===== src/rtl/mips_dmem_responder_pkg.sv =====
`default_nettype none
// ============================================================================
//  Module   : mips_dmem_responder_pkg
//  Purpose  : Shared types and MMIO offsets for the data-memory responder.
//  Revision : 1.0
// ============================================================================
package mips_dmem_responder_pkg;

    localparam int DATA_MEM_WIDTH = 32;

    localparam logic [7:0] MMIO_GPIO    = 8'h00;
    localparam logic [7:0] MMIO_CYCLE   = 8'h04;
    localparam logic [7:0] MMIO_TCMP    = 8'h08;
    localparam logic [7:0] MMIO_TCTRL   = 8'h0C;
    localparam logic [7:0] MMIO_TCNT    = 8'h10;
    localparam logic [7:0] MMIO_ERR     = 8'h14;
    localparam logic [7:0] MMIO_ERRADDR = 8'h18;

    typedef enum logic [1:0] {
        REG_RAM  = 2'd0,
        REG_MMIO = 2'd1,
        REG_HOLE = 2'd2
    } region_e;

    // Packed so that the struct reads back directly as TMR_CTRL[2:0].
    typedef struct packed {
        logic auto_rl;
        logic pend;
        logic en;
    } tmr_ctrl_t;

    function automatic region_e decode_region(
        input logic [DATA_MEM_WIDTH-1:0] addr,
        input logic [DATA_MEM_WIDTH-1:0] ram_bytes,
        input logic [DATA_MEM_WIDTH-1:0] mmio_base
    );
        if (addr < ram_bytes)
            return REG_RAM;
        else if (addr[31:8] == mmio_base[31:8])
            return REG_MMIO;
        else
            return REG_HOLE;
    endfunction

endpackage
`default_nettype wire


===== src/rtl/mips_dmem_responder_if.sv =====
`default_nettype none
// ============================================================================
//  Module   : mips_dmem_responder_if
//  Purpose  : Core data-memory port bundle (store strobe, address, data).
//  Revision : 1.0
// ============================================================================
interface mips_dmem_responder_if;
    import mips_dmem_responder_pkg::*;

    logic                      memwrite;
    logic [DATA_MEM_WIDTH-1:0] memaddr;
    logic [DATA_MEM_WIDTH-1:0] writedata;
    logic [DATA_MEM_WIDTH-1:0] readdata;

    modport master (
        output memwrite,
        output memaddr,
        output writedata,
        input  readdata
    );

    modport slave (
        input  memwrite,
        input  memaddr,
        input  writedata,
        output readdata
    );

endinterface
`default_nettype wire


===== src/rtl/mips_dmem_responder_timer.sv =====
`default_nettype none
// ============================================================================
//  Module   : mips_dmem_timer
//  Purpose  : Compare timer (TMR_CMP / TMR_CTRL / TMR_CNT) with sticky PEND.
//  Revision : 1.0
// ============================================================================
module mips_dmem_timer
    import mips_dmem_responder_pkg::*;
(
    input  wire logic                      clk,
    input  wire logic                      rst,
    input  wire logic                      i_wr_cmp,
    input  wire logic                      i_wr_ctrl,
    input  wire logic                      i_wr_cnt,
    input  wire logic [DATA_MEM_WIDTH-1:0] i_wdata,
    output logic      [DATA_MEM_WIDTH-1:0] o_cmp,
    output tmr_ctrl_t                      o_ctrl,
    output logic      [DATA_MEM_WIDTH-1:0] o_cnt
);

    logic [DATA_MEM_WIDTH-1:0] r_cmp_q,  w_cmp_d;
    logic [DATA_MEM_WIDTH-1:0] r_cnt_q,  w_cnt_d;
    tmr_ctrl_t                 r_ctrl_q, w_ctrl_d;
    logic                      w_match;

    always_comb begin
        w_match  = r_ctrl_q.en && (r_cnt_q == r_cmp_q);
        w_cmp_d  = i_wr_cmp ? i_wdata : r_cmp_q;
        w_ctrl_d = r_ctrl_q;
        w_cnt_d  = r_cnt_q;

        if (w_match) begin
            w_ctrl_d.pend = 1'b1;
            if (r_ctrl_q.auto_rl)
                w_cnt_d = '0;
            else
                w_ctrl_d.en = 1'b0;
        end else if (r_ctrl_q.en) begin
            w_cnt_d = r_cnt_q + 32'd1;
        end

        // Software writes land last so they override the timer's own update,
        // except that a match-set of PEND beats a same-cycle W1C.
        if (i_wr_ctrl) begin
            w_ctrl_d.en      = i_wdata[0];
            w_ctrl_d.auto_rl = i_wdata[2];
            if (i_wdata[1] && !w_match)
                w_ctrl_d.pend = 1'b0;
        end
        if (i_wr_cnt)
            w_cnt_d = i_wdata;
    end

    always_ff @(posedge clk) begin
        if (rst) begin
            r_cmp_q  <= '0;
            r_cnt_q  <= '0;
            r_ctrl_q <= '0;
        end else begin
            r_cmp_q  <= w_cmp_d;
            r_cnt_q  <= w_cnt_d;
            r_ctrl_q <= w_ctrl_d;
        end
    end

    assign o_cmp  = r_cmp_q;
    assign o_ctrl = r_ctrl_q;
    assign o_cnt  = r_cnt_q;

endmodule
`default_nettype wire


===== src/rtl/mips_dmem_responder.sv =====
`default_nettype none
// ============================================================================
//  Module   : mips_dmem_responder
//  Purpose  : Data-memory responder: word RAM, MMIO bank (GPIO, cycle counter,
//             compare timer) and unmapped holes. Optional DMEM_ERR_TRAP_EN
//             adds a sticky hole-access error flag and fault address latch.
//  Revision : 1.0
// ============================================================================
module mips_dmem_responder
    import mips_dmem_responder_pkg::*;
#(
    parameter int                        DEPTH     = 64,
    parameter logic [DATA_MEM_WIDTH-1:0] MMIO_BASE = 32'hFFFF_FF00
) (
    input  wire logic               clk,
    input  wire logic               rst,
    mips_dmem_responder_if.slave    bus,
    output logic [31:0]             gpio_out,
    output logic                    timer_irq
);

    localparam int                        c_aw        = $clog2(DEPTH);
    localparam logic [DATA_MEM_WIDTH-1:0] c_ram_bytes = 32'(DEPTH * 4);

    logic [DATA_MEM_WIDTH-1:0] r_mem_q [DEPTH];

    region_e                   w_region;
    logic [7:0]                w_off;
    logic                      w_ram_we;
    logic                      w_mmio_we;
    logic [31:0]               r_gpio_q,  w_gpio_d;
    logic [31:0]               r_cycle_q, w_cycle_d;
    logic [DATA_MEM_WIDTH-1:0] w_tmr_cmp;
    logic [DATA_MEM_WIDTH-1:0] w_tmr_cnt;
    tmr_ctrl_t                 w_tmr_ctrl;
    logic [31:0]               w_err_rd;
    logic [31:0]               w_erraddr_rd;

    assign w_region  = decode_region(bus.memaddr, c_ram_bytes, MMIO_BASE);
    assign w_off     = {bus.memaddr[7:2], 2'b00};
    // Reset takes priority over a same-cycle store.
    assign w_ram_we  = bus.memwrite && !rst && (w_region == REG_RAM);
    assign w_mmio_we = bus.memwrite && !rst && (w_region == REG_MMIO);

    always_ff @(posedge clk) begin
        if (w_ram_we)
            r_mem_q[bus.memaddr[c_aw+1:2]] <= bus.writedata;
    end

    always_comb begin
        w_gpio_d  = r_gpio_q;
        w_cycle_d = r_cycle_q + 32'd1;
        if (w_mmio_we && (w_off == MMIO_GPIO))
            w_gpio_d = bus.writedata;
    end

    always_ff @(posedge clk) begin
        if (rst) begin
            r_gpio_q  <= '0;
            r_cycle_q <= '0;
        end else begin
            r_gpio_q  <= w_gpio_d;
            r_cycle_q <= w_cycle_d;
        end
    end

    assign gpio_out = r_gpio_q;

    mips_dmem_timer u_timer (
        .clk       (clk),
        .rst       (rst),
        .i_wr_cmp  (w_mmio_we && (w_off == MMIO_TCMP)),
        .i_wr_ctrl (w_mmio_we && (w_off == MMIO_TCTRL)),
        .i_wr_cnt  (w_mmio_we && (w_off == MMIO_TCNT)),
        .i_wdata   (bus.writedata),
        .o_cmp     (w_tmr_cmp),
        .o_ctrl    (w_tmr_ctrl),
        .o_cnt     (w_tmr_cnt)
    );

`ifdef DMEM_ERR_TRAP_EN
    logic        r_err_q,     w_err_d;
    logic [31:0] r_erraddr_q, w_erraddr_d;

    // Any cycle out of reset with a hole address counts as an access.
    always_comb begin
        w_err_d     = r_err_q;
        w_erraddr_d = r_erraddr_q;
        if (w_mmio_we && (w_off == MMIO_ERR) && bus.writedata[0])
            w_err_d = 1'b0;
        if ((w_region == REG_HOLE) && !r_err_q) begin
            w_err_d     = 1'b1;
            w_erraddr_d = bus.memaddr;
        end
    end

    always_ff @(posedge clk) begin
        if (rst) begin
            r_err_q     <= 1'b0;
            r_erraddr_q <= '0;
        end else begin
            r_err_q     <= w_err_d;
            r_erraddr_q <= w_erraddr_d;
        end
    end

    assign w_err_rd     = {31'b0, r_err_q};
    assign w_erraddr_rd = r_erraddr_q;
    assign timer_irq    = w_tmr_ctrl.pend | r_err_q;
`else
    assign w_err_rd     = '0;
    assign w_erraddr_rd = '0;
    assign timer_irq    = w_tmr_ctrl.pend;
`endif

    always_comb begin
        bus.readdata = '0;
        case (w_region)
            REG_RAM:  bus.readdata = r_mem_q[bus.memaddr[c_aw+1:2]];
            REG_MMIO: begin
                case (w_off)
                    MMIO_GPIO:    bus.readdata = r_gpio_q;
                    MMIO_CYCLE:   bus.readdata = r_cycle_q;
                    MMIO_TCMP:    bus.readdata = w_tmr_cmp;
                    MMIO_TCTRL:   bus.readdata = {29'b0, w_tmr_ctrl};
                    MMIO_TCNT:    bus.readdata = w_tmr_cnt;
                    MMIO_ERR:     bus.readdata = w_err_rd;
                    MMIO_ERRADDR: bus.readdata = w_erraddr_rd;
                    default:      bus.readdata = '0;
                endcase
            end
            default:  bus.readdata = '0;
        endcase
    end

endmodule
`default_nettype wire


===== src/flat_wrapper.sv =====
// flat-port wrapper written by rule: the top's interface ports become plain ports
module mips_dmem_responder_flat import mips_dmem_responder_pkg::*;
#(
    parameter int                        DEPTH     = 64,
    parameter logic [DATA_MEM_WIDTH-1:0] MMIO_BASE = 32'hFFFF_FF00
)
  (clk, rst, gpio_out, timer_irq, bus_memwrite, bus_memaddr, bus_writedata, bus_readdata);
  mips_dmem_responder_if bus_i ();
  input  wire logic clk;
  input  wire logic rst;
  output logic [31:0] gpio_out;
  output logic timer_irq;
  input wire logic [$bits(bus_i.memwrite)-1:0] bus_memwrite;
  input wire logic [$bits(bus_i.memaddr)-1:0] bus_memaddr;
  input wire logic [$bits(bus_i.writedata)-1:0] bus_writedata;
  output wire logic [$bits(bus_i.readdata)-1:0] bus_readdata;
  assign bus_i.memwrite = bus_memwrite;
  assign bus_i.memaddr = bus_memaddr;
  assign bus_i.writedata = bus_writedata;
  assign bus_readdata = bus_i.readdata;
  mips_dmem_responder #(.DEPTH(DEPTH), .MMIO_BASE(MMIO_BASE)) u_core (.clk(clk), .rst(rst), .bus(bus_i), .gpio_out(gpio_out), .timer_irq(timer_irq));
endmodule

===== config.mk =====
export PLATFORM = asap7
export DESIGN_NAME = mips_dmem_responder_flat
export DESIGN_NICKNAME = d
export VERILOG_FILES = /design/src/rtl/mips_dmem_responder_pkg.sv /design/src/rtl/mips_dmem_responder_if.sv /design/src/rtl/mips_dmem_responder_timer.sv /design/src/rtl/mips_dmem_responder.sv /design/src/flat_wrapper.sv
export SDC_FILE = /design/constraint.sdc
export NUM_CORES = 2
export LEC_CHECK = 0
export ABC_AREA = 1
export BUFFER_PORTS_ARGS = -buffer_cell BUFx2_ASAP7_75t_R
export CORE_MARGIN = 1
export CORE_UTILIZATION = 55
export CORNER = BC
export DETAILED_ROUTE_END_ITERATION = 8
export MAX_ROUTING_LAYER = M5
export PLACE_DENSITY = 0.74
export SYNTH_ARGS = -nofsm -noshare
export SYNTH_HDL_FRONTEND = slang
export SYNTH_SLANG_ARGS = --single-unit

===== constraint.sdc =====
# times in ps, capacitances in fF
create_clock -name clk -period 270 [get_ports clk]
set_input_delay 13.5 -clock clk [delete_from_list [all_inputs] [get_ports clk]]
set_output_delay 13.5 -clock clk [all_outputs]
set_load 10 [all_outputs]

* Word level (Yosys, flattened, before mapping) *
Memories as Yosys holds them, arrays and structs flattened.
Cells that the tools add are included.

word-level totals
  memories kept = 1
  bits in latches = 0
  bits in read-only memories = 0
  RAM bits = 2,048
  word-level logic and storage cells = 51
  output and inout bits = 65
  register bits after elaboration = 131

cells by class
  equal/unequal tests = 9
  shift operators = 0
  muxes and demuxes = 14
  add/sub/neg operators = 2
  divide/modulo/power cells = 0
  reduce and logical (&&, ||, !) cells = 17
  magnitude comparators = 1
  bitwise logic cells = 0
  multipliers = 0

memory list
  memory          depth  width  read ports  clocked after Yosys merged registers in  write ports  RTL line                   source
  u_core.r_mem_q  64     32     1           0                                        1            mips_dmem_responder.sv:25  logic [DATA_MEM_WIDTH-1:0] r_mem_q [DEPTH];

operator list
  cell                                                                            number
  32-bit case mux with 5 select lines                                             1
  32-bit 2-to-1 mux                                                               4
  32-bit by 1-bit adder with 32-bit output (second input constant)                2
  32-bit case mux with 2 select lines                                             1
  32-bit == test                                                                  1
  32-bit by 9-bit less-than comparator with 1-bit output (second input constant)  1
  24-bit == test (second input constant)                                          1
  6-bit by 2-bit == test with 1-bit output (second input constant)                2
  1-bit logical AND                                                               9
  8-bit zero test                                                                 1
  2-bit 2-to-1 mux                                                                4
  6-bit by 1-bit == test with 1-bit output (second input constant)                1
  6-bit by 3-bit == test with 1-bit output (second input constant)                1
  1-bit 2-to-1 mux                                                                4
  2-bit AND reduction                                                             2
  3-bit inequality test (second input constant)                                   1
  3-bit nonzero test                                                              1
  2-bit by 1-bit == test with 1-bit output (second input constant)                1
  1-bit zero test                                                                 2
  2-bit zero test                                                                 1
  2-bit inequality test (second input constant)                                   1
  2-bit nonzero test                                                              1

* Logic depth before layout (Yosys ltp) *
  depth after elaboration = 8
  gate-level depth with buffers = 12
  gate-level depth less buffers = 10

* Hierarchy *
From an unflattened synthesis, not the netlist that was laid out.

second synthesis, totals
  cell total of the unflattened synthesis = 16,933
  area total of the unflattened synthesis = 2,081.922 µm²

by module, submodules not included
  module               times used  cells each  sequential area each (µm²)  area an instance (µm²)
  mips_dmem_responder  1           16,359      615.859                     2,009.970
  mips_dmem_timer      1           574         19.537                      71.952

* Worst setup path before layout *
OpenSTA, ideal clock, no wires.

  path type = register -> register
  start point = register u_core.r_cycle_q[1]
  end point = register u_core.r_cycle_q[20]
  slack = 34.7 ps
  required time = 254.7 ps
  cell stages (with the launch flop) = 10
  arrival = 220.0 ps
  path buffers = 0
  path through = DFFHQNx1 > NOR2x1 > AND3x1 > AND3x1 > AND2x2 > NAND2x1 > NOR2x1 > INVx1 > NAND2x1 > AND3x1

between the ends
  cells in the longest elaborated chain, start to end = 1

ends and longest elaborated chain
  element                                   RTL line                   source
  from (decl)                               mips_dmem_responder.sv:32  logic [31:0] r_cycle_q, w_cycle_d;
  from (signal assigned)                    mips_dmem_responder.sv:63  r_cycle_q <= w_cycle_d;
  32-bit by 1-bit adder with 32-bit output  mips_dmem_responder.sv:52  w_cycle_d = r_cycle_q + 32'd1;

Every way passes these cells.
A chain may end at the register's enable or synchronous reset.

* Worst setup path in the final report *
  start point = memory u_core.r_mem_q[42][14]
  end point = output bus_readdata[14]

between the ends
  cells in the longest elaborated chain, start to end = 2

ends and longest elaborated chain
  element                              RTL line                    source
  from (decl)                          mips_dmem_responder.sv:25
  memory 64 x 32 bit                   n/a
  32-bit case mux with 2 select lines  mips_dmem_responder.sv:118  case (w_region)
  to (decl)                            flat_wrapper.sv:16          output wire logic [$bits(bus_i.readdata)-1:0] bus_readdata;

Every way passes these cells.

==> run summary <==
Result of the run: finished, violations left
Failing checks: negative setup slack
Kind of cell adding the most delay to the critical path: compound AO/OA/AOI/OAI gates
Number of unique standard cell types used by synthesis: 39
Count of vias placed by the detailed router: 117900
Final Non-Filler Cells: 15160
Wire length of the first global-routing pass: 62.01 mm
Count of nets left with antenna violations after detail routing: 0
Number of cells traversed by the worst hold path: 9
Detailed-routed wire length on M4: 6.268 mm
Die width: 56.72 um
Net Count, Synth: 13910
Share of cells above drive strength 1: 0.1595
Flip-flop and latch count after synthesis: 2179
Design internal power: 19.68 mW
Mapped Avg Cell Area: 0.1190 sq um
Chip Height: 56.72 um
Net Switching: 5.566 mW
Unrepaired setup endpoints after global routing: true
Starting density of the core: 0.5525
Total design power: 25.25 mW
Global-route congestion overflow total: 0
CP dominant cell by count: NAND2x1
Layout overhead on the synthesized area: 10.42%
HPWL reported at the end of detailed placement: 30.53 mm
Depth of the CTS H-tree: 3
Category of the worst setup path capture point: output port
Pin count of the biggest net entering global routing: 86
Leakage power figure: 1329 nW
Highest achievable clock rate: 3.148 GHz
Post-route design area: 0.001818 sq mm
Sequential cell area: 635.4 sq um
Worst r2r dst: u_core.u_timer.o_cnt[18]
Grt M2 use: 0.3585
Most used cells in the layout excluding fill and tap cells: 3529 x NAND2x1, 2177 x DFFHQNx1, 2083 x INVx1
Sink count of the clock tree: 2179
Number of buffers created by CTS: 115
Wire length on M2: 14.59 mm
Placeable core area: 0.002981 sq mm
Setup Crit Path Kind: reg2out
Overall track demand over capacity in global routing: 0.2026
Proportion of total power due to net switching: 0.2204
Fill cells: 14300
M3 WL post-DR: 21.14 mm
Number of nets in the finished design: 14530
Min-Delay Endpoint: u_core.r_cycle_q[18]
Largest vdd supply drop: 0.009434 V
Critical Path Slowest Stage Cell: DFFHQNx1
Cell depth of the worst flop-to-flop path: 12
PD cells: 13890 mW/mm^2
Combined area of all synthesized cells: 0.001647 sq mm
Clock tree from TritonCTS: done
Multi-input logic area: 833.3 sq um
First-pass iteration count of the detailed router: 5
Reg-to-Reg Start: u_core.u_timer.o_cnt[1]
Reg power frac: 0.481
FF-to-FF setup slack: 6 ps
Number of global-route vias before repair: 103800
Worst Hold Class: in2reg
Count of maximum capacitance violations: 0
Most common cell after layout, fill and taps aside: NAND2x1
Routing layer with the top usage in global route: M2
Count of standard-cell rows: 202
Detail-routed net length per standard cell: 2.825 um
Inserted Diodes: 0
Number of DRC markers after the initial detailed-route iteration: 1889
Sequential-to-total area share from yosys stat: 0.3859
Buf/Inv on CP: 2
Number of I/O pins: 132
Yosys warning count: 1
Pre-CTS setup slack: -41.59 ps
Placed cell count: 14590
Cell at the root of the clock tree: BUFx16f
Fraction of power consumed by combinational cells: 0.054
Largest fanout on the critical path: 2
Headroom to the max-slew limit: 0.2724
Worst endpoint data arrival time: 304 ps
Type of origin of the critical path: register
Register clock-pin slew on the reported worst setup and hold paths: 17 ps
Min-delay src: rst
Worst Path Required: 257 ps
Dpl cell area: 0.001718 sq mm
Clock Path Buffers: 4
Top_reg_cell synth: DFFHQNx1
Setup tns final: -1263 ps
DRC violation count after routing: 0
Final period utilization: 1.177
Die area: 0.003217 sq mm
Clock Latency Late Sink: 105 ps
Setup WS post-layout: -47.68 ps
Final min period: 317.7 ps
Post-Syn Instances: 13840
Final setup violation count: 32
Cell-by-cell listing of the critical path: INVx2, NAND2x1, AO21x1, AO21x1, NAND2x1, AOI21x1, NAND2x1, OAI21x1, NAND2x1, BUFx6f
Final wirelength: 42.84 mm
Hold Vio Cnt, Final: 0
Global routing M3 resource utilization: 0.3281
Largest incremental delay on the critical path: 39 ps
Worst Tran Pin Value: 232.8 ps
Final-report max-slew violation count: 0
Clock power share: 0.465
IO buf count: 129
Worst clock skew on the final layout: 10.69 ps
Via density per instance: 7.776
M4 routing resource usage after global routing: 0.04921
Placer congestion estimate: 0.6872
FFs w/ async S/R, synth: 0
## routing by layer
layer,part of all wire,up-vias
M1,-,44210
M2,0.34,65200
M3,0.49,7969
M4,0.15,522
M5,0.020,0
M6,0,0
M7,0,-
## cells in the mapped netlist (124+ instances only)
cell type  instances  area [sq um]
AND2x2           124         10.85
AO21x1          1212         106.0
AO22x1           156         20.47
AOI21x1          312         36.39
AOI22x1          197         28.72
BUFx2            844         61.53
BUFx3            196         17.15
DFFHQNx1        2179         635.4
INVx1           2241         98.02
NAND2x1         3536         309.3
NOR2x1           445         38.93
OAI21x1         1958         228.4
## power groups by stage
stage          registers, mW  logic (mW)  clock network [mW]
3_3_place_gp            12.6        1.25                   0
2_1_floorplan           12.6       0.835                   0
4_1_cts                 12.2        1.34                11.7
6_report                12.1        1.36                11.7
3_5_place_dp            12.6        1.25                   0
5_1_grt                 12.1        1.38                12.0
## flip-flops by register name (all words and copies together), names as in the netlist
signal                 cells
u_core.u_timer.o_ctrl      3
u_core.r_mem_q          2048
u_core.r_cycle_q          32
u_core.u_timer.o_cnt      32
u_core.u_timer.o_cmp      32
u_core.gpio_out           32
## worst reg2reg max path, delay by kind of cell (launching register included)
kind                      cells  stage delay [ps]
and+or+nand+nor               5               66
DFF                           1               58
AOI/OAI and AO/OA             3               41
buffers and inverters         3               61
xor gates and xnor gates      1               34
## cell type report
cell class / instances / share of cell area
repair buffers: 1562 / 0.08997
flip-flops and latches: 2179 / 0.3495
inverters: 2250 / 0.05558
clock buffers: 178 / 0.03532
clock inverters: 31 / 0.001564
multi-input cells: 8353 / 0.4583
well taps: 608 / 0.009751
## metrics by stage
| stage | util | hold slack [ps] |
|---|---|---|
| global route | 0.6100 | 13.37 |
| finish | 0.6100 | 20.56 |
| global placement | 0.5765 | 33.59 |
| floorplan | - | 17.45 |
| CTS | 0.6090 | 0.1020 |
| detailed placement | 0.5765 | 33.46 |
## worst max path at each step
stage / start / end / slack [ps] / cells past startpoint
6_report: u_core.r_mem_q[42][14] / bus_readdata[14] / -48 / 10
5_1_grt: u_core.r_mem_q[45][2] / bus_readdata[2] / -62 / 10
4_1_cts: u_core.r_mem_q[44][0] / bus_readdata[0] / -65 / 10
3_5_place_dp: bus_memaddr[2] / bus_readdata[31] / -42 / 12
3_3_place_gp: bus_memaddr[2] / bus_readdata[31] / -40 / 12
2_1_floorplan: u_core.r_cycle_q[1] / u_core.r_cycle_q[20] / 35 / 9
## repair_timing
item,4_1_cts,5_1_grt
pin swaps,182,126
hold endpoints to repair,2058,0
setup endpoints to repair,32,38
setup buffers,54,24
gates resized for setup,187,51
hold buffers,288,0
## kinds of logic (layout without fill, tap and decap cells)
logic type,count (synthesis),after routing,synth area share
buf+inv,3306,4021,0.1089
compound gates,3980,3980,0.2654
flops,2179,2179,0.3859
xor+xnor,80,80,0.007792
simple gates,4293,4293,0.2320
No activity file was read; power rests on OpenSTA's default activity.
